This run uses the ASAP7 PDK with modified .lib files. The gates' delay, capacitance and power values were changed, so the results differ from those of the original ASAP7. The other PDK files (.lef, .gds, wire RC) are unchanged.

<file path="src/rtl/rca_pkg.sv">
`default_nettype none
// ============================================================================
//  Module      : rca_pkg
//  Description : Shared types and default sizes for the sequenced adder.
//  Revision    : 1.0 - initial release
// ============================================================================
package rca_pkg;

    localparam int WIDTH_DEF = 80;
    localparam int SLICE_DEF = 40;

    typedef enum logic [1:0] {
        IDLE = 2'd0,
        RUN  = 2'd1,
        DONE = 2'd2
    } state_t;

endpackage : rca_pkg
`default_nettype wire

</file>
<file path="src/rtl/rca_seq_ctrl_if.sv">
`default_nettype none
// ============================================================================
//  Module      : rca_seq_ctrl_if
//  Description : Operand request and result handshakes of the sequenced adder.
//  Revision    : 1.0 - initial release
// ============================================================================
interface rca_seq_ctrl_if #(
    parameter int WIDTH = rca_pkg::WIDTH_DEF
);
    logic             in_valid;
    logic             in_ready;
    logic [WIDTH-1:0] a;
    logic [WIDTH-1:0] b;
    logic             cin;
    logic             out_valid;
    logic             out_ready;
    logic [WIDTH-1:0] sum;
    logic             cout;

    modport master (
        output in_valid, a, b, cin, out_ready,
        input  in_ready, out_valid, sum, cout
    );

    modport slave (
        input  in_valid, a, b, cin, out_ready,
        output in_ready, out_valid, sum, cout
    );
endinterface : rca_seq_ctrl_if
`default_nettype wire

</file>
<file path="src/rtl/rca_slice.sv">
`default_nettype none
// ============================================================================
//  Module      : rca_slice
//  Description : SLICE-bit combinational ripple-carry adder.
//  Revision    : 1.0 - initial release
// ============================================================================
module rca_slice #(
    parameter int SLICE = rca_pkg::SLICE_DEF
) (
    input  wire logic [SLICE-1:0] a,
    input  wire logic [SLICE-1:0] b,
    input  wire logic             cin,
    output logic      [SLICE-1:0] s,
    output logic                  cout
);

    logic w_c;

    always_comb begin
        s   = '0;
        w_c = cin;
        for (int i = 0; i < SLICE; i++) begin
            s[i] = a[i] ^ b[i] ^ w_c;
            w_c  = (a[i] & b[i]) | (w_c & (a[i] ^ b[i]));
        end
        cout = w_c;
    end

endmodule : rca_slice
`default_nettype wire

</file>
<file path="src/rtl/rca_seq_ctrl.sv">
`default_nettype none
// ============================================================================
//  Module      : rca_seq_ctrl
//  Description : Multi-precision adder that walks one shared ripple slice
//                across the operands, LSB chunk first, carry held in a reg.
//  Revision    : 1.0 - initial release
// ============================================================================
module rca_seq_ctrl
    import rca_pkg::*;
#(
    parameter int WIDTH = WIDTH_DEF,
    parameter int SLICE = SLICE_DEF
) (
    input  wire logic       clk,
    input  wire logic       rst_n,
    rca_seq_ctrl_if.slave   bus,
    output logic            busy
);

    localparam int NSLICE = WIDTH / SLICE;
    localparam int IDXW   = (NSLICE > 1) ? $clog2(NSLICE) : 1;
    localparam logic [IDXW-1:0] c_last_idx = IDXW'(NSLICE - 1);

    state_t           r_state;
    logic [WIDTH-1:0] r_a;
    logic [WIDTH-1:0] r_b;
    logic [WIDTH-1:0] r_sum;
    logic [IDXW-1:0]  r_idx;
    logic             r_carry;
    logic             r_cout;
    logic             r_in_ready;
    logic             r_out_valid;
    logic             r_busy;

    logic [SLICE-1:0] w_a_sl;
    logic [SLICE-1:0] w_b_sl;
    logic [SLICE-1:0] w_s;
    logic             w_c;

    assign w_a_sl = r_a[r_idx*SLICE +: SLICE];
    assign w_b_sl = r_b[r_idx*SLICE +: SLICE];

    rca_slice #(
        .SLICE (SLICE)
    ) u_slice (
        .a    (w_a_sl),
        .b    (w_b_sl),
        .cin  (r_carry),
        .s    (w_s),
        .cout (w_c)
    );

    // Handshake flags are registered alongside the state so that no input
    // ever reaches in_ready/out_valid/busy combinationally.
    always_ff @(posedge clk or negedge rst_n) begin
        if (!rst_n) begin
            r_state     <= IDLE;
            r_a         <= '0;
            r_b         <= '0;
            r_sum       <= '0;
            r_idx       <= '0;
            r_carry     <= 1'b0;
            r_cout      <= 1'b0;
            r_in_ready  <= 1'b1;
            r_out_valid <= 1'b0;
            r_busy      <= 1'b0;
        end else begin
            case (r_state)
                IDLE: begin
                    if (bus.in_valid) begin
                        r_a        <= bus.a;
                        r_b        <= bus.b;
                        r_carry    <= bus.cin;
                        r_idx      <= '0;
                        r_state    <= RUN;
                        r_in_ready <= 1'b0;
                        r_busy     <= 1'b1;
                    end
                end
                RUN: begin
                    r_sum[r_idx*SLICE +: SLICE] <= w_s;
                    r_carry                     <= w_c;
                    if (r_idx == c_last_idx) begin
                        r_cout      <= w_c;
                        r_state     <= DONE;
                        r_out_valid <= 1'b1;
                    end else begin
                        r_idx <= r_idx + 1'b1;
                    end
                end
                DONE: begin
                    if (bus.out_ready) begin
                        r_state     <= IDLE;
                        r_out_valid <= 1'b0;
                        r_busy      <= 1'b0;
                        r_in_ready  <= 1'b1;
                    end
                end
                default: begin
                    r_state     <= IDLE;
                    r_out_valid <= 1'b0;
                    r_busy      <= 1'b0;
                    r_in_ready  <= 1'b1;
                end
            endcase
        end
    end

    assign bus.in_ready  = r_in_ready;
    assign bus.out_valid = r_out_valid;
    assign bus.sum       = r_sum;
    assign bus.cout      = r_cout;
    assign busy          = r_busy;

endmodule : rca_seq_ctrl
`default_nettype wire

</file>
<file path="src/flat_wrapper.sv">
// flat-port wrapper written by rule: the top's interface ports become plain ports
module rca_seq_ctrl_flat import rca_pkg::*;
#(
    parameter int WIDTH = WIDTH_DEF,
    parameter int SLICE = SLICE_DEF
)
  (clk, rst_n, busy, bus_in_valid, bus_a, bus_b, bus_cin, bus_out_ready, bus_in_ready, bus_out_valid, bus_sum, bus_cout);
  rca_seq_ctrl_if #(.WIDTH(WIDTH)) bus_i ();
  input  wire logic clk;
  input  wire logic rst_n;
  output logic busy;
  input wire logic [$bits(bus_i.in_valid)-1:0] bus_in_valid;
  input wire logic [$bits(bus_i.a)-1:0] bus_a;
  input wire logic [$bits(bus_i.b)-1:0] bus_b;
  input wire logic [$bits(bus_i.cin)-1:0] bus_cin;
  input wire logic [$bits(bus_i.out_ready)-1:0] bus_out_ready;
  output wire logic [$bits(bus_i.in_ready)-1:0] bus_in_ready;
  output wire logic [$bits(bus_i.out_valid)-1:0] bus_out_valid;
  output wire logic [$bits(bus_i.sum)-1:0] bus_sum;
  output wire logic [$bits(bus_i.cout)-1:0] bus_cout;
  assign bus_i.in_valid = bus_in_valid;
  assign bus_i.a = bus_a;
  assign bus_i.b = bus_b;
  assign bus_i.cin = bus_cin;
  assign bus_i.out_ready = bus_out_ready;
  assign bus_in_ready = bus_i.in_ready;
  assign bus_out_valid = bus_i.out_valid;
  assign bus_sum = bus_i.sum;
  assign bus_cout = bus_i.cout;
  rca_seq_ctrl #(.WIDTH(WIDTH), .SLICE(SLICE)) u_core (.clk(clk), .rst_n(rst_n), .bus(bus_i), .busy(busy));
endmodule
</file>
<file path="config.mk">
export PLATFORM = asap7
export DESIGN_NAME = rca_seq_ctrl_flat
export DESIGN_NICKNAME = d
export VERILOG_FILES = /design/src/rtl/rca_pkg.sv /design/src/rtl/rca_seq_ctrl_if.sv /design/src/rtl/rca_slice.sv /design/src/rtl/rca_seq_ctrl.sv /design/src/flat_wrapper.sv
export SDC_FILE = /design/constraint.sdc
export NUM_CORES = 1
export LEC_CHECK = 0
export BUFFER_PORTS_ARGS = -buffer_cell BUFx2_ASAP7_75t_R
export CAP_MARGIN = 20
export CELL_PAD_IN_SITES_DETAIL_PLACEMENT = 1
export CELL_PAD_IN_SITES_GLOBAL_PLACEMENT = 2
export CORE_MARGIN = 2
export CORE_UTILIZATION = 42
export CORNER = TC
export CTS_CLUSTER_SIZE = 20
export DETAILED_ROUTE_END_ITERATION = 12
export MAX_ROUTING_LAYER = M5
export PLACE_DENSITY = 0.88
export SLEW_MARGIN = 20
export SYNTH_ARGS = -nofsm -noshare
export SYNTH_HDL_FRONTEND = slang
export SYNTH_HIERARCHICAL = 1
export SYNTH_MINIMUM_KEEP_SIZE = 0
export SYNTH_SLANG_ARGS = --single-unit
export TC_NLDM_LIB_FILES = /design/modified/asap7sc7p5t_AO_RVT_TT_nldm_211120.lib /design/modified/asap7sc7p5t_INVBUF_RVT_TT_nldm_220122.lib /design/modified/asap7sc7p5t_OA_RVT_TT_nldm_211120.lib /design/modified/asap7sc7p5t_SIMPLE_RVT_TT_nldm_211120.lib /design/modified/asap7sc7p5t_SEQ_RVT_TT_nldm_220123.lib
</file>
<file path="constraint.sdc">
# times in ps, capacitances in fF
create_clock -name clk -period 4780 [get_ports clk]
set_clock_uncertainty 20 [all_clocks]
set_input_delay 956 -clock clk [delete_from_list [all_inputs] [get_ports clk]]
set_output_delay 956 -clock clk [all_outputs]
set_load 0.5 [all_outputs]
</file>
<file path="asap7_excerpts/config.mk">
# Excerpt of asap7/config.mk
# A value set with ?= is a default, which the design's own settings replace.
export DONT_USE_CELLS          = *x1p*_ASAP7* *xp*_ASAP7*
export DONT_USE_CELLS          += SDF* ICG*
export PLACE_DENSITY ?= 0.60
export MIN_ROUTING_LAYER       ?= M2
export MIN_CLK_ROUTING_LAYER   ?= M4
export MAX_ROUTING_LAYER       ?= M7
</file>
<file path="asap7_excerpts/tech.lef">
# Excerpt of asap7/lef/asap7_tech_1x_201209.lef
LAYER M2
  TYPE ROUTING ;
  DIRECTION HORIZONTAL ;
  WIDTH 0.018 ;
  PITCH 0.045 0.036 ;
END M2
LAYER M3
  TYPE ROUTING ;
  DIRECTION VERTICAL ;
  PITCH 0.036 ;
  WIDTH 0.018 ;
END M3
LAYER M4
  TYPE ROUTING ;
  DIRECTION HORIZONTAL ;
  PITCH 0.048 ;
  WIDTH 0.024 ;
END M4
LAYER M5
  TYPE ROUTING ;
  DIRECTION VERTICAL ;
  PITCH 0.048 ;
  WIDTH 0.024 ;
END M5
LAYER M6
  TYPE ROUTING ;
  DIRECTION HORIZONTAL ;
  PITCH 0.064 ;
  WIDTH 0.032 ;
END M6
LAYER M7
  TYPE ROUTING ;
  DIRECTION VERTICAL ;
  PITCH 0.064 ;
  WIDTH 0.032 ;
  TYPE ROUTING ;
  DIRECTION VERTICAL ;
END M7
# Excerpt of asap7/lef/asap7sc7p5t_28_R_1x_220121a.lef
SITE asap7sc7p5t
  CLASS CORE ;
  SIZE 0.054 BY 0.270 ;
END asap7sc7p5t
</file>
<file path="asap7_excerpts/setRC.tcl">
# Excerpt of asap7/setRC.tcl
# kohm/um and fF/um, for estimates until the routed wires are extracted.
set_layer_rc -layer M2 -resistance 4.62311E-02 -capacitance 1.84542E-01
set_layer_rc -layer M3 -resistance 3.63251E-02 -capacitance 1.53955E-01
set_layer_rc -layer M4 -resistance 2.03083E-02 -capacitance 1.89434E-01
set_layer_rc -layer M5 -resistance 1.93005E-02 -capacitance 1.71593E-01
set_layer_rc -layer M6 -resistance 1.18619E-02 -capacitance 1.76146E-01
set_layer_rc -layer M7 -resistance 1.25311E-02 -capacitance 1.47030E-01
set_wire_rc -signal -resistance 3.23151E-02 -capacitance 1.73323E-01
set_wire_rc -clock -resistance 5.13971E-02 -capacitance 1.44549E-01
</file>
<file path="asap7_excerpts/modified/cells.lib">
/* modified .lib: these are not the original PDK's values */
/* Excerpt of the modified library that the flow read. Cells: for some kinds of gate, the type with
   the most instances after synthesis of run 1. It also covers part of the worst setup path after
   synthesis of run 1. Delay tables are given for some arcs of that path, cut to the rows and
   columns near its slews and loads. Where several tables fit an arc's edges, the slowest sets its
   delay; tables that set no delay on this path are left out. The other tables are samples, cut to
   their first index points. Units and nominal conditions, the same in each file, are given once.
   Everything else is left out. */
/* /design/modified/asap7sc7p5t_AO_RVT_TT_nldm_211120.lib (modified) */
library (asap7sc7p5t_AO_RVT_TT_nldm_211120) {
  delay_model : table_lookup;
  capacitive_load_unit (1,ff);
  leakage_power_unit : "1pW";
  time_unit : "1ps";
  voltage_unit : "1V";
  nom_voltage : 0.7;
  lu_table_template (delay_template_7x7_x1) {
    variable_1 : input_net_transition;
    variable_2 : total_output_net_capacitance;
  }
  power_lut_template (power_template_7x7_x1) {
    variable_1 : input_transition_time;
    variable_2 : total_output_net_capacitance;
  }
  cell (AO21x1_ASAP7_75t_R) {
    area : 0.08748;
    pin (Y) {
      direction : output;
      function : "(A1 * A2) + (B)";
      timing () {
        related_pin : "B";
        timing_sense : positive_unate;
        timing_type : combinational;
        when : "(!A1 * A2)";
        cell_rise (delay_template_7x7_x1) {
          index_1 ("10, 20, 40");
          index_2 ("0.72, 1.44");
          values ( \
            "18.1521, 21.7682", \
            "21.6251, 25.2522", \
            "26.4766, 30.1613" \
          );
        }
      }
    }
    pin (A1) {
      direction : input;
      capacitance : 0.650549;
    }
    pin (A2) {
      direction : input;
      capacitance : 0.666923;
    }
    pin (B) {
      direction : input;
      capacitance : 0.667762;
    }
  }
  cell (AO21x2_ASAP7_75t_R) {
    area : 0.10206;
    leakage_power () {
      value : 179.955;
    }
    pin (Y) {
      direction : output;
      function : "(A1 * A2) + (B)";
      internal_power () {
        related_pin : "B";
        when : "(!A1 * !A2)";
        rise_power (power_template_7x7_x1) {
          index_1 ("5, 10");
          index_2 ("1.44, 2.88");
          values ( \
            "0.175757, 0.184506", \
            "0.172009, 0.180348" \
          );
        }
      }
    }
    pin (A1) {
      direction : input;
      capacitance : 0.650917;
    }
    pin (A2) {
      direction : input;
      capacitance : 0.669006;
    }
    pin (B) {
      direction : input;
      capacitance : 0.669762;
    }
  }
}
/* /design/modified/asap7sc7p5t_INVBUF_RVT_TT_nldm_220122.lib (modified) */
library (asap7sc7p5t_INVBUF_RVT_TT_nldm_211120) {
  lu_table_template (delay_template_7x7_x1) {
    variable_1 : input_net_transition;
    variable_2 : total_output_net_capacitance;
  }
  cell (BUFx2_ASAP7_75t_R) {
    area : 0.0729;
    leakage_power () {
      value : 90.0412;
    }
    pin (Y) {
      direction : output;
      function : "A";
      timing () {
        related_pin : "A";
        timing_sense : positive_unate;
        timing_type : combinational;
        cell_rise (delay_template_7x7_x1) {
          index_1 ("5, 10, 20");
          index_2 ("2.88, 5.76, 11.52, 23.04");
          values ( \
            "14.5512, 18.8445, 27.0637, 43.2908", \
            "15.7785, 20.1504, 28.3208, 44.5299", \
            "18.1156, 22.3899, 30.5583, 46.801" \
          );
        }
      }
    }
    pin (A) {
      direction : input;
      capacitance : 0.470166;
    }
  }
  cell (INVx1_ASAP7_75t_R) {
    area : 0.04374;
    leakage_power () {
      value : 34.2764;
    }
    pin (Y) {
      direction : output;
      function : "!A";
    }
    pin (A) {
      direction : input;
      capacitance : 0.669522;
    }
  }
  cell (INVx3_ASAP7_75t_R) {
    area : 0.0729;
    pin (Y) {
      direction : output;
      function : "!A";
      timing () {
        related_pin : "A";
        timing_sense : negative_unate;
        timing_type : combinational;
        cell_fall (delay_template_7x7_x1) {
          index_1 ("20, 40, 80, 160");
          index_2 ("1.44, 2.88");
          values ( \
            "8.72151, 11.4273", \
            "11.3377, 15.103", \
            "14.6406, 19.8898", \
            "18.7753, 25.925" \
          );
        }
      }
    }
    pin (A) {
      direction : input;
      capacitance : 1.90821;
    }
  }
}
/* /design/modified/asap7sc7p5t_OA_RVT_TT_nldm_211120.lib (modified) */
library (asap7sc7p5t_OA_RVT_TT_nldm_211120) {
  lu_table_template (delay_template_7x7_x1) {
    variable_1 : input_net_transition;
    variable_2 : total_output_net_capacitance;
  }
  cell (OA21x2_ASAP7_75t_R) {
    area : 0.10206;
    leakage_power () {
      value : 131.588;
    }
    pin (Y) {
      direction : output;
      function : "(A1 * B) + (A2 * B)";
      timing () {
        related_pin : "A1";
        timing_sense : positive_unate;
        timing_type : combinational;
        cell_rise (delay_template_7x7_x1) {
          index_1 ("5, 10");
          index_2 ("1.44, 2.88");
          values ( \
            "14.7244, 17.2989", \
            "15.7861, 18.3588" \
          );
        }
      }
    }
    pin (A1) {
      direction : input;
      capacitance : 0.604606;
    }
    pin (A2) {
      direction : input;
      capacitance : 0.637531;
    }
    pin (B) {
      direction : input;
      capacitance : 0.624193;
    }
  }
}
/* /design/modified/asap7sc7p5t_SIMPLE_RVT_TT_nldm_211120.lib (modified) */
library (asap7sc7p5t_SIMPLE_RVT_TT_nldm_211120) {
  lu_table_template (delay_template_7x7_x1) {
    variable_1 : input_net_transition;
    variable_2 : total_output_net_capacitance;
  }
  power_lut_template (power_template_7x7_x1) {
    variable_1 : input_transition_time;
    variable_2 : total_output_net_capacitance;
  }
  cell (AND2x2_ASAP7_75t_R) {
    area : 0.08748;
    leakage_power () {
      value : 169.258;
    }
    pin (Y) {
      direction : output;
      function : "(A * B)";
    }
    pin (A) {
      direction : input;
      capacitance : 0.536492;
    }
    pin (B) {
      direction : input;
      capacitance : 0.584217;
    }
  }
  cell (AND4x1_ASAP7_75t_R) {
    area : 0.10206;
    pin (Y) {
      direction : output;
      function : "(A * B * C * D)";
      timing () {
        related_pin : "D";
        timing_sense : positive_unate;
        timing_type : combinational;
        cell_rise (delay_template_7x7_x1) {
          index_1 ("10, 20");
          index_2 ("0.72, 1.44");
          values ( \
            "37.5112, 42.628", \
            "39.4281, 44.5366" \
          );
        }
      }
    }
    pin (A) {
      direction : input;
      capacitance : 0.660028;
    }
    pin (B) {
      direction : input;
      capacitance : 0.613298;
    }
    pin (C) {
      direction : input;
      capacitance : 0.609727;
    }
    pin (D) {
      direction : input;
      capacitance : 0.630235;
    }
  }
  cell (FAx1_ASAP7_75t_R) {
    area : 0.20412;
    leakage_power () {
      value : 173.995;
    }
    pin (CON) {
      direction : output;
      function : "(!A * !B) + (!A * !CI) + (!B * !CI)";
      timing () {
        related_pin : "CI";
        timing_sense : negative_unate;
        timing_type : combinational;
        when : "(!A * B)";
        cell_rise (delay_template_7x7_x1) {
          index_1 ("5, 10, 20");
          index_2 ("1.44, 2.88");
          values ( \
            "30.2049, 44.3671", \
            "32.0882, 46.262", \
            "35.9387, 50.0931" \
          );
        }
      }
    }
    pin (SN) {
      direction : output;
      function : "(A * B * !CI) + (A * !B * CI) + (!A * B * CI) + (!A * !B * !CI)";
    }
    pin (A) {
      direction : input;
      capacitance : 2.2837;
    }
    pin (B) {
      direction : input;
      capacitance : 2.49589;
    }
    pin (CI) {
      direction : input;
      capacitance : 1.86807;
    }
  }
  cell (NOR2x1_ASAP7_75t_R) {
    area : 0.08748;
    leakage_power () {
      value : 73.8565;
    }
    pin (Y) {
      direction : output;
      function : "(!A * !B)";
      timing () {
        related_pin : "A";
        timing_sense : negative_unate;
        timing_type : combinational;
        cell_rise (delay_template_7x7_x1) {
          index_1 ("5, 10, 20");
          index_2 ("0.72, 1.44");
          values ( \
            "6.64724, 8.65669", \
            "7.72415, 9.74946", \
            "9.43397, 11.6876" \
          );
        }
      }
      internal_power () {
        related_pin : "B";
        rise_power (power_template_7x7_x1) {
          index_1 ("5, 10");
          index_2 ("0.72, 1.44");
          values ( \
            "0.255451, 0.260457", \
            "0.247352, 0.255055" \
          );
        }
      }
    }
    pin (A) {
      direction : input;
      capacitance : 1.08147;
    }
    pin (B) {
      direction : input;
      capacitance : 1.09855;
    }
  }
  cell (OR4x1_ASAP7_75t_R) {
    area : 0.10206;
    leakage_power () {
      value : 55.9609;
    }
    pin (Y) {
      direction : output;
      function : "(A) + (B) + (C) + (D)";
      timing () {
        related_pin : "A";
        timing_sense : positive_unate;
        timing_type : combinational;
        cell_rise (delay_template_7x7_x1) {
          index_1 ("5, 10, 20");
          index_2 ("0.72, 1.44, 2.88");
          values ( \
            "16.3308, 20.0403, 27.0861", \
            "18.3816, 22.0735, 29.1259", \
            "21.9086, 25.6028, 32.6643" \
          );
        }
      }
    }
    pin (A) {
      direction : input;
      capacitance : 0.584252;
    }
    pin (B) {
      direction : input;
      capacitance : 0.540818;
    }
    pin (C) {
      direction : input;
      capacitance : 0.536821;
    }
    pin (D) {
      direction : input;
      capacitance : 0.555887;
    }
  }
  cell (TIEHIx1_ASAP7_75t_R) {
    area : 0.04374;
    leakage_power () {
      value : 0.552405;
    }
    pin (H) {
      direction : output;
      function : "1";
    }
  }
}
/* /design/modified/asap7sc7p5t_SEQ_RVT_TT_nldm_220123.lib (modified) */
library (asap7sc7p5t_SEQ_RVT_TT_nldm_220123) {
  lu_table_template (delay_template_7x7) {
    variable_1 : input_net_transition;
    variable_2 : total_output_net_capacitance;
  }
  power_lut_template (passive_power_template_7x1) {
    variable_1 : input_transition_time;
  }
  cell (DFFASRHQNx1_ASAP7_75t_R) {
    area : 0.37908;
    leakage_power () {
      value : 277.013;
    }
    pin (QN) {
      direction : output;
      function : "IQN";
      timing () {
        related_pin : "CLK";
        timing_sense : non_unate;
        timing_type : rising_edge;
        cell_fall (delay_template_7x7) {
          index_1 ("5, 10, 20");
          index_2 ("0.72, 1.44");
          values ( \
            "42.8994, 47.6691", \
            "44.3028, 49.0835", \
            "47.0559, 51.8379" \
          );
        }
      }
    }
    pin (CLK) {
      direction : input;
      capacitance : 0.435125;
      internal_power () {
        when : "(!D * !RESETN * !SETN * !QN)";
        rise_power (passive_power_template_7x1) {
          index_1 ("5, 10, 20");
          values ( \
            "0.283035, 0.279954, 0.274782" \
          );
        }
      }
    }
    pin (D) {
      direction : input;
      capacitance : 0.527978;
    }
    pin (RESETN) {
      direction : input;
      capacitance : 0.695403;
    }
    pin (SETN) {
      direction : input;
      capacitance : 1.01468;
    }
    ff (IQN,IQNN) {
      clear : "!SETN";
      clocked_on : "CLK";
      next_state : "!D";
      preset : "!RESETN";
    }
  }
}
</file>
(results with the modified .lib)
Yosys cells after proc, flatten, opt, wreduce, memory -nomap -nowiden
Index checks and enable logic that the tools add are counted.
{ "totals": {"regBits": 248, "input_bits": 165, "output_inout_bits": 84, "word_cells": 249} }
{ "classes": {"add_sub_neg": 2, "mul": 1, "eq_ne": 5, "shift": 4, "n_mux": 17, "bitwise": 202, "n_reduce_logical": 8} }
{ "op_table": {"columns": ["operator", "n"], "rows": [
  ["indexed part select 80 x 8 -> 40 bit", 2],
  ["bitwise AND 1 bit", 80],
  ["bitwise mux 80 bit", 1],
  ["variable shift 40 x 34 -> 80 bit, first input constant", 1],
  ["indexed part select 40 x 34 -> 80 bit", 1],
  ["bitwise XOR 1 bit", 80],
  ["OR 1 bit", 40],
  ["negator 7 -> 34 bit", 1],
  ["case mux 1 bit (3 select lines)", 3],
  ["AND reduction 3 bit", 3],
  ["two-way mux 1 bit", 7],
  ["two-way mux 2 bit", 3],
  ["case mux 2 bit (3 select lines)", 1],
  ["AND reduction 2 bit", 3],
  ["multiplier 1 x 3 -> 4 bit, second input constant", 1],
  ["!= test 2 bit, second input constant", 2],
  ["case mux 1 bit (2 select lines)", 2],
  ["equality test 2 x 1 -> 1 bit, second input constant", 1],
  ["equality test 2 bit, second input constant", 1],
  ["zero test 2 bit", 1],
  ["!= test 2 x 1 -> 1 bit, second input constant", 1],
  ["inverter 1 bit", 2],
  ["nonzero test 2 bit", 1],
  ["adder 1 bit, second input constant", 1]
]} }

Longest topological paths before layout
Gate-level depths: netlist of run 1.
{ "depth": {"word_depth": 84, "depth_mapped": 86, "depth_no_buf": 84} }

Hierarchy
Netlist of run 1, hierarchy kept.
{ "by_module_without_submodules": {"columns": ["mod", "n_inst", "cells_each", "area_each_um2", "seq_area_each_um2"], "rows": [
  ["rca_seq_ctrl", 1, 1093, 172.146, 94.012],
  ["rca_slice", 1, 120, 13.997, 0.000]
]} }

Worst setup path before layout of run 1
No wires, ideal clock.
{ "synth_timing": {"kind": "reg-to-reg", "start": "register u_core.r_idx", "end": "register u_core.r_sum[39] (netlist: u_core/bus.sum[39])", "setup_time_ps": 16.7, "t_arrival_ps": 2430.1, "required_time_ps": 4743.3, "setup_slack_ps": 2313.2, "path_stages_with_launch": 87, "n_path_buf": 2, "period_less_slack_ps": 2466.8, "path_cell_list": "DFFASRHQNx1 INVx1 BUFx2 BUFx2 AOI21x1 FAx1 INVx3 FAx1 INVx3 FAx1 INVx3 FAx1 INVx3 FAx1 INVx3 FAx1 INVx3 FAx1 (+51 left out) FAx1 INVx3 FAx1 INVx3 FAx1 INVx3 FAx1 INVx3 FAx1 INVx3 FAx1 INVx3 FAx1 INVx3 FAx1 INVx3 AND4x1 AO21x1"} }
{ "synth_via": {"elab_chain_cells": 84, "elab_cells_between_ends": 204, "classes_between": "add/sub: 1; mul: 1; shift: 4; mux: 1; bitwise: 197"} }
{ "synth_rtl": {"columns": ["item", "line", "source"], "rows": [
  ["from (decl)", "rca_seq_ctrl.sv:28", "logic [IDXW-1:0] r_idx;"],
  ["from (signal assigned)", "rca_seq_ctrl.sv:88", "r_idx <= r_idx + 1'b1;"],
  ["multiplier 1 x 3 -> 4 bit (*)", "rca_seq_ctrl.sv:40", "assign w_a_sl = r_a[r_idx*SLICE +: SLICE];"],
  ["indexed part select 80 x 8 -> 40 bit (*)", "rca_seq_ctrl.sv:40", null],
  ["net u_core.w_a_sl[0]", "rca_seq_ctrl.sv:35", "logic [SLICE-1:0] w_a_sl;"],
  ["bitwise XOR 1 bit", "rca_slice.sv:24", "w_c = (a[i] & b[i]) | (w_c & (a[i] ^ b[i]));"],
  ["bitwise AND 1 bit", "rca_slice.sv:24", null],
  ["OR 1 bit (*)", "rca_slice.sv:24", null],
  ["bitwise AND 1 bit (*)", "rca_slice.sv:24", null],
  ["OR 1 bit (*)", "rca_slice.sv:24", null],
  ["(+70 left out)", null, null],
  ["bitwise AND 1 bit (*)", "rca_slice.sv:24", null],
  ["OR 1 bit (*)", "rca_slice.sv:24", null],
  ["bitwise AND 1 bit (*)", "rca_slice.sv:24", null],
  ["OR 1 bit (*)", "rca_slice.sv:24", null],
  ["bitwise XOR 1 bit (*)", "rca_slice.sv:23", "s[i] = a[i] ^ b[i] ^ w_c;"],
  ["net u_core.w_s[39]", "rca_seq_ctrl.sv:37", "logic [SLICE-1:0] w_s;"],
  ["indexed part select 40 x 34 -> 80 bit (*)", "rca_seq_ctrl.sv:81", "r_sum[r_idx*SLICE +: SLICE] <= w_s;"],
  ["bitwise mux 80 bit (*)", "rca_seq_ctrl.sv:81", null],
  ["to (signal, indexed assignment)", "rca_seq_ctrl.sv:81", null],
  ["to (decl)", "rca_seq_ctrl.sv:27", "logic [WIDTH-1:0] r_sum;"]
]} }
The timed path passes the listed nets; every way through them passes the cells marked *.
A chain may end at the register's enable or synchronous reset.

Final worst setup path of run 1
{ "layout_timing": {"start": "register u_core.r_idx", "end": "register u_core.r_sum[39] (netlist: u_core/bus.sum[39])"} }
{ "layout_via": {"elab_chain_cells": 84, "elab_cells_between_ends": 204, "classes_between": "add/sub: 1; mul: 1; shift: 4; mux: 1; bitwise: 197"} }
{ "layout_rtl": {"columns": ["item", "line", "source"], "rows": [
  ["multiplier 1 x 3 -> 4 bit (*)", "rca_seq_ctrl.sv:41", "assign w_b_sl = r_b[r_idx*SLICE +: SLICE];"],
  ["indexed part select 80 x 8 -> 40 bit (*)", "rca_seq_ctrl.sv:41", null],
  ["net u_core.w_b_sl[0]", "rca_seq_ctrl.sv:36", "logic [SLICE-1:0] w_b_sl;"],
  ["bitwise XOR 1 bit", "rca_slice.sv:24", null],
  ["bitwise AND 1 bit", "rca_slice.sv:24", null],
  ["OR 1 bit (*)", "rca_slice.sv:24", null],
  ["bitwise AND 1 bit (*)", "rca_slice.sv:24", null],
  ["OR 1 bit (*)", "rca_slice.sv:24", null],
  ["(+70 left out)", null, null],
  ["bitwise AND 1 bit (*)", "rca_slice.sv:24", null],
  ["OR 1 bit (*)", "rca_slice.sv:24", null],
  ["bitwise AND 1 bit (*)", "rca_slice.sv:24", null],
  ["OR 1 bit (*)", "rca_slice.sv:24", null],
  ["bitwise XOR 1 bit (*)", "rca_slice.sv:23", null],
  ["net u_core.w_s[39]", "rca_seq_ctrl.sv:37", null],
  ["indexed part select 40 x 34 -> 80 bit (*)", "rca_seq_ctrl.sv:81", null],
  ["bitwise mux 80 bit (*)", "rca_seq_ctrl.sv:81", null]
]} }
Marked as above.

Use of the excerpt's cells after synthesis of run 1
{ "synth_cells_by_type": {"columns": ["cell_type", "n", "total_area_um2"], "rows": [
  ["DFFASRHQNx1", 248, 94.012],
  ["NOR2x1", 160, 13.997],
  ["AO21x2", 130, 13.268],
  ["INVx1", 88, 3.849],
  ["AND2x2", 82, 7.173],
  ["INVx3", 80, 5.832],
  ["AO21x1", 75, 6.561],
  ["BUFx2", 53, 3.864],
  ["OA21x2", 41, 4.184],
  ["OR4x1", 41, 4.184],
  ["FAx1", 40, 8.165],
  ["AND4x1", 40, 4.082],
  ["TIEHIx1", 1, 0.044],
  ["types not in the excerpt (12)", 134, 16.927],
  ["total", 1213, 186.143]
]} }

Cell delays on the worst setup path before layout of run 1
No wires, ideal clock.
{ "synth_launch": {"kind": "reg-to-reg", "launch_clock_arrival_ps": 0.0} }
{ "synth_path_arcs": {"columns": ["cell_type", "pins", "edges", "in_slew_ps", "load_cap_fF", "cell_delay_ps", "t_out_ps"], "rows": [
  ["DFFASRHQNx1", "CLK to QN", "rise to fall", 0.0, 1.14, 44.3, 44.3],
  ["INVx1", "A to Y", "fall to rise", 20.5, 1.05, 13.9, 58.2],
  ["BUFx2", "A to Y", "rise to rise", 15.7, 5.07, 20.4, 78.6],
  ["BUFx2", "A to Y", "rise to rise", 18.5, 12.86, 32.1, 110.7],
  ["AOI21x1", "A1 to Y", "rise to fall", 42.3, 2.28, 27.0, 137.7],
  ["FAx1", "A to CON", "fall to rise", 31.2, 1.91, 45.2, 182.9],
  ["INVx3", "A to Y", "rise to fall", 67.7, 1.87, 15.0, 197.9],
  ["FAx1", "CI to CON", "fall to rise", 17.7, 1.91, 39.7, 237.6],
  ["INVx3", "A to Y", "rise to fall", 68.0, 1.87, 15.1, 252.7],
  ["FAx1", "CI to CON", "fall to rise", 17.8, 1.91, 39.7, 292.3],
  ["INVx3", "A to Y", "rise to fall", 68.0, 1.87, 15.1, 307.4],
  ["FAx1", "CI to CON", "fall to rise", 17.8, 1.91, 39.7, 347.1],
  ["(+64 left out)", null, null, null, null, null, null],
  ["INVx3", "A to Y", "rise to fall", 68.0, 1.87, 15.1, 2114.0],
  ["FAx1", "CI to CON", "fall to rise", 17.8, 1.91, 39.7, 2153.7],
  ["INVx3", "A to Y", "rise to fall", 68.0, 1.87, 15.1, 2168.8],
  ["FAx1", "CI to CON", "fall to rise", 17.8, 1.91, 39.7, 2208.4],
  ["INVx3", "A to Y", "rise to fall", 68.0, 1.87, 15.1, 2223.5],
  ["FAx1", "CI to CON", "fall to rise", 17.8, 1.91, 39.7, 2263.2],
  ["INVx3", "A to Y", "rise to fall", 68.0, 1.87, 15.1, 2278.3],
  ["FAx1", "CI to CON", "fall to rise", 17.8, 1.91, 39.7, 2317.9],
  ["FAx1", "CON to SN", "rise to fall", 68.0, 1.91, 39.0, 2357.0],
  ["INVx3", "A to Y", "fall to rise", 59.8, 1.17, 14.8, 2371.8],
  ["AND4x1", "D to Y", "rise to rise", 17.2, 0.66, 38.5, 2410.3],
  ["AO21x1", "B to Y", "rise to rise", 17.5, 0.53, 19.8, 2430.1]
]} }
{ "synth_capture": {"t_arrival_ps": 2430.1, "required_time_ps": 4743.3, "setup_slack_ps": 2313.2} }

(results with the modified .lib)
==> flow_summary_export.csv, run 1 <==
group,metric,value,unit
cells_and_area,fill_cells,2903,
die,die_area,628,sq um
sta,fin_crit,2648,ps
clocking,ctsHoldBuffers,0,
critical_path,cp_max_fo,47,
critical_path,critPathSlowestCell,"FAx1",
critical_path,path_delay_family,"adder cells",
grt,gr-total-overflow,0,
sta,fin_tns_setup,0,ps
clocking,clock_path_buffers,3,
drt,first_iter_violations,364,
drt,via_count,12300,
clocking,cts-root-buf,"BUFx4",
clocking,clkTransAtPathRegs,10,ps
sta,fin_crit_sh,55.4,%
die,fp.dieW,25.1,um
die,fp.coreArea,436,sq um
cells_and_area,post-route-util,50.5,%
grt,grt_pass1_vias,11800,
drt,wl,4580,um
cells_and_area,drive_gt1_share,39.0,%
cells_and_area,layout.nets,1873,
placement,hpwl,3320,um
drt,drc_errors,0,
grt,grt_max_degree,164,
drt,routedWlPerCell,2.49,um
critical_path,r2r_setup_slack,2132,ps
worst_hold_path,min_path_type,"flop to flop",
clocking,cts_buffers,35,
yosys,syn_inst,1213,
sta,finalSetupViolCount,0,
sta,slew_viol_final,0,
status,status,"completed",
sta,tightest_slew,228,ps
critical_path,critPathMaxStageDelay,83,ps
cells_and_area,area_growth,18.2,%
cells_and_area,antennaDiodeCount,0,
clocking,cts_setup_buffers,0,
sta,grt_setup_unrepaired,"no",
critical_path,cp.required,4809,ps
sta,max_slew_margin,28.6,%
die,ios,249,
yosys,netlist_area,186,sq um
clocking,cts-htree-levels,2,
clocking,cts_resized,0,
critical_path,endpoint_kind,"flop",
grt,grt_pass1_wl,6910,um
placement,numPortBuffers,248,
die,rows,77,
critical_path,path_buf_inv,41,
critical_path,arrival,2676,ps
drt,dr.pass1.iters,4,
clocking,insertion_delay,65,ps
yosys,ys_seq_area_share,50.5,%
sta,clock.fmax,0.378,GHz
yosys,ys_types,25,
cells_and_area,fin_cells,1842,
die,die_h,25.1,um
yosys,yosysWarnings,34,
yosys,syn_area_per_cell,0.153,sq um
critical_path,start_kind,"flop",
die,initial_core_util,42.7,%
run,maxCapViolCount,0,
placement,dp_cells,1781,
critical_path,critical_path_class,"flop to flop",
grt,grt_use_total,11.4,%
drt,ant_nets,0,
clocking,clock_sinks,248,
drt,vias_per_cell,6.68,
yosys,synth_seq_cells,248,
placement,place_congestion,0.621,
clocking,cts_tree,"done",
sta,hold_viol,0,
[synth_stat cells]
cell type | count | area share [%]
AND4x1 | 40 | 2.2
BUFx6f | 1 | 0.078
AO21x2 | 130 | 7.1
OR2x2 | 2 | 0.094
INVx3 | 80 | 3.1
AO32x1 | 3 | 0.19
BUFx2 | 53 | 2.1
AO21x1 | 75 | 3.5
NOR2x1 | 160 | 7.5
OAI21x1 | 1 | 0.063
BUFx3 | 21 | 0.99
OR4x1 | 41 | 2.2
INVx1 | 88 | 2.1
AOI21x1 | 81 | 5.1
OR3x1 | 1 | 0.047
INVx2 | 2 | 0.063
AND2x2 | 82 | 3.9
OA21x2 | 41 | 2.2
FAx1 | 40 | 4.4
BUFx12f | 15 | 2.1
BUFx4f | 2 | 0.13
AO22x1 | 1 | 0.070
AND3x1 | 4 | 0.19
TIEHIx1 | 1 | 0.023
DFFASRHQNx1 | 248 | 51
[final timing paths]
path / from / end / cells after the start
max: u_core/r_idx$_DFFE_PN0P_ / u_core/bus.sum[39]$_DFFE_PN0P_ / 84
min: u_core/bus.sum[56]$_DFFE_PN0P_ / u_core/bus.sum[56]$_DFFE_PN0P_ / 2
max reg2reg: u_core/r_idx$_DFFE_PN0P_ / u_core/bus.sum[39]$_DFFE_PN0P_ / 84
min reg2reg: u_core/bus.sum[56]$_DFFE_PN0P_ / u_core/bus.sum[56]$_DFFE_PN0P_ / 2
max in group asynchronous: rst_n / u_core/r_a[34]$_DFFE_PN0P_ / 3
min in group asynchronous: rst_n / u_core/bus.sum[57]$_DFFE_PN0P_ / 1
[final cells by class]
cell class	instances	area, sq um	area share [%]
Clock buffer	57	8.00	3.64
Tap cell	154	4.49	2.04
Multi-Input combinational cell	702	72.3	32.8
Tie cell	248	10.8	4.93
Inverter	170	9.84	4.47
Timing Repair Buffer	263	20.6	9.38
Sequential cell	248	94.0	42.7
[layout by cell type (no fill, tap or decap), types with 2 or more instances in the layout]
cell         count
BUFx2          257
BUFx8           32
INVx1           87
INVx3           80
AO21x2         130
OR2x2            2
OR4x1           41
AOI21x1         81
BUFx4f          10
BUFx6f           5
AO32x1           3
AND3x1           4
AND2x2          82
FAx1            40
BUFx3            6
NOR2x1         160
DFFASRHQNx1    248
AND4x1          40
OA21x2          41
INVx2            2
AO21x1          75
BUFx16f          4
BUFx4            6
TIEHIx1        248
[per-stage QoR]
step	worst slack, ps	instance area (sq um)	hold WS [ps]
finish	2132	220	37.8
global route	2012	220	40.2
CTS	2102	219	38.2
detailed placement	2107	211	37.8
global placement	2115	211	37.8
floorplan	2313	197	37.3
[sequential cells by signal, summed over array words and instances (netlist names)]
signal,flops
u_core/r_carry,1
u_core/r_b,80
u_core/bus.sum,80
u_core/bus.in_ready,1
u_core/r_a,80
u_core/r_state,2
u_core/bus.cout,1
u_core/busy,1
u_core/r_idx,1
u_core/bus.out_valid,1
[tightest hold or removal path: cells and delay by family, from the launching register on]
kind / cells / cell delay (ps)
AO/OA/AOI/OAI: 1 / 16
buffers and inverters: 1 / 10
flip-flops: 1 / 42
[metal layers]
metal | up-vias | global-route usage (%) | wire, um
M6 | 0 | - | 0
M1 | 4486 | - | -
M2 | 6935 | 21.2 | 1810
M3 | 688 | 15.3 | 1940
M5 | 0 | 3.47 | 311
M4 | 202 | 3.70 | 518
M7 | - | - | 0
[cells by family after synthesis]
kind of cell | synth area share [%]
compound gates | 18.3
fa+ha+maj | 4.39
buf+inv | 10.6
flops | 50.5
other cells | 0.0235
simple gates | 16.1
Power of run 1 is left out: the tool's default activity adds up to more than one toggle a clock period on the data nets, which glitch-free logic cannot reach.
==> inputs of run 2 (changes only) <==
Settings changed: ABC_AREA set to 1, CORE_UTILIZATION 42 to 38, PLACE_DENSITY 0.88 to 0.82.
Clock period 4780 ps to 2720 ps, I/O delays scaled along.
(results with the modified .lib)
==> run 2 against run 1 <==
Fmax up 5.8%. Sequential share of layout area down 5.0 points. Synthesized cell count up 33%. Design area up 13%. Register-to-register slack worse by 1900 ps. First-iteration DRC count down 29%. Routed wire length up 10%. Via count up 14%. Critical path depth unchanged. Utilization down 4.8 points. Count of clock-buffer cells in the layout down 28.
==> flow_summary_export.csv, run 2 <==
group,metric,value,unit
sta,fin_ws,217,ps
yosys,synthArstFlopShare,100,%
yosys,synthTopCellsByCount,"INVx1, OAI21x1, NOR2x1, DFFASRHQNx1, AO21x1",
sta,fin_tns_setup,0,ps
clocking,cts_tree,"done",
sta,clock.fmax,0.400,GHz
grt,grt_max_degree,132,
yosys,synth.most_common_cell,"INVx1",
cells_and_area,final_cell_mix,"INVx1, OAI21x1, NOR2x1",
pwr,pwr_density_cell,3240,nW/um^2
pwr,p_leak,122,nW
drt,via_count,14100,
grt,grt_use_total,10.4,%
placement,numPortBuffers,248,
status,status,"completed",
placement,place_ws,199,ps
critical_path,arrival,2528,ps
critical_path,cp_max_fo,7,
sta,fin_crit,2503,ps
sta,fin_crit_sh,92.0,%
yosys,ys_top_cells_by_area,"DFFASRHQNx1, OAI21x1, NOR2x1, INVx1, FAx1",
drt,drc_errors,0,
run,maxCapViolCount,0,
drt,dr.pass1.iters,4,
yosys,netlist_area,211,sq um
drt,wl,5050,um
critical_path,critPathSlowestCell,"FAx1",
clocking,ctsHoldBuffers,0,
clocking,insertion_delay,60,ps
die,ios,249,
worst_hold_path,holdPathStages,1,
clocking,cts_setup_buffers,0,
critical_path,regToRegEndpoint,"u_core/bus.sum[39]$_DFFE_PN0P_",
worst_hold_path,hp-start,"u_core/busy$_DFFE_PN0P_",
cells_and_area,layout.nets,2269,
sta,tightest_slew,266,ps
yosys,ys_types,18,
grt,gr-total-overflow,0,
cells_and_area,post-route-util,45.7,%
cells_and_area,fill_cells,3664,
sta,worst_hold_slack,25.2,ps
pwr,vdd_drop_max,1.87,mV
clocking,cts_resized,0,
worst_hold_path,holdPathEnd,"u_core/busy$_DFFE_PN0P_",
yosys,yosysWarnings,34,
yosys,syn_inst,1618,
die,rows,86,
yosys,syn_area_per_cell,0.131,sq um
sta,slew_viol_final,0,
die,initial_core_util,38.7,%
yosys,yosys.area.top_type_share,44.5,%
clocking,cts-htree-levels,1,
drt,ant_nets,0,
critical_path,cp.required,2745,ps
clocking,clock_sinks,248,
critical_path,critPathMaxStageDelay,80,ps
critical_path,r2r_start,"u_core/r_idx$_DFFE_PN0P_",
yosys,synth-main-ff-cell,"DFFASRHQNx1",
cells_and_area,drive_gt1_share,18.9,%
clocking,clock_path_buffers,3,
drt,first_iter_violations,259,
die,die_h,27.6,um
drt,vias_per_cell,6.27,
worst_hold_path,min_path_type,"flop to flop",
critical_path,r2r_setup_slack,217,ps
placement,hpwl,3670,um
critical_path,reg2reg_depth,84,
clocking,cts_buffers,18,
grt,grt_pass1_wl,7870,um
sta,hold_viol,0,
yosys,synth_top_area_cell,"DFFASRHQNx1",
sta,max_slew_margin,17.0,%
placement,dp_cells,2209,
cells_and_area,layout_commonest_cell,"INVx1",
critical_path,critical_path_class,"flop to flop",
cells_and_area,fin_cells,2248,
sta,finalSetupViolCount,0,
sta,grt_setup_unrepaired,"no",
clocking,cts-root-buf,"BUFx8",
grt,grt_pass1_vias,14100,
critical_path,start_kind,"flop",
drt,routedWlPerCell,2.25,um
die,fp.coreArea,545,sq um
yosys,ys_seq_area_share,44.5,%
die,die_area,761,sq um
die,fp.dieW,27.6,um
cells_and_area,antennaDiodeCount,0,
cells_and_area,area_growth,18.1,%
critical_path,endpoint_kind,"flop",
placement,place_congestion,0.591,
yosys,synth_seq_cells,248,
clocking,clkTransAtPathRegs,10,ps
==> run 2: power breakdown <==
group | switching [mW] | total [mW] | internal (mW)
registers | 0.0267 | 0.227 | 0.200
logic | 0.335 | 0.497 | 0.162
clock network | 0.0386 | 0.0858 | 0.0472
total | 0.400 | 0.810 | 0.409
==> run 2: cells by family after synthesis <==
| logic type | count (synthesis) | synth area share [%] |
|---|---|---|
| buffers and inverters | 586 | 14.7 |
| other | 1 | 0.0207 |
| adder cells (fa/ha/maj) | 40 | 3.86 |
| flip-flops | 248 | 44.5 |
| AND/OR/NAND/NOR | 335 | 15.5 |
| AO/OA/AOI/OAI | 408 | 21.4 |
==> run 2: how the worst max path moves through the flow <==
stage               slack (ps)  cells after the start                      from                        endpoint
global route                94                     84  u_core/r_idx$_DFFE_PN0P_  u_core/bus.sum[39]$_DFFE_PN0P_
detailed placement         199                     84  u_core/r_idx$_DFFE_PN0P_  u_core/bus.sum[39]$_DFFE_PN0P_
floorplan                  296                     86  u_core/r_idx$_DFFE_PN0P_  u_core/bus.sum[39]$_DFFE_PN0P_
finish                     217                     84  u_core/r_idx$_DFFE_PN0P_  u_core/bus.sum[39]$_DFFE_PN0P_
CTS                        186                     84  u_core/r_idx$_DFFE_PN0P_  u_core/bus.sum[39]$_DFFE_PN0P_
global placement           205                     83  u_core/r_idx$_DFFE_PN0P_  u_core/bus.sum[39]$_DFFE_PN0P_
==> run 2: through the flow <==
step	power (mW)	instance area (sq um)
6_report	0.810	249
5_1_grt	0.847	249
4_1_cts	0.813	247
3_5_place_dp	0.725	240
3_3_place_gp	0.721	240
2_1_floorplan	0.659	222
==> run 2: critical path, delay by kind of cell, from the launching register on <==
family	cells	cell delay, ps
adders and majority gates	40	1690
buffers and inverters	40	627
AOI/OAI and AO/OA	1	35
and+or+nand+nor	3	36
DFF	1	68
==> run 2: layout make-up <==
type,instances,area (sq um),area share [%]
repair buffers,271,22.4,8.98
tie cells,248,10.8,4.35
clock inverters,3,0.219,0.0877
well taps,172,5.02,2.01
inverters,494,24.1,9.65
clock buffers,29,6.69,2.68
flip-flops and latches,248,94.0,37.7
multi-input cells,783,86.2,34.6
==> run 2: metal layers <==
layer	GRT usage, %	wire length [um]
M2	18.3	1980
M3	15.5	2350
M4	3.22	485
M5	2.21	245
M6	-	0
M7	-	0
No activity file was read; power rests on OpenSTA's default activity.
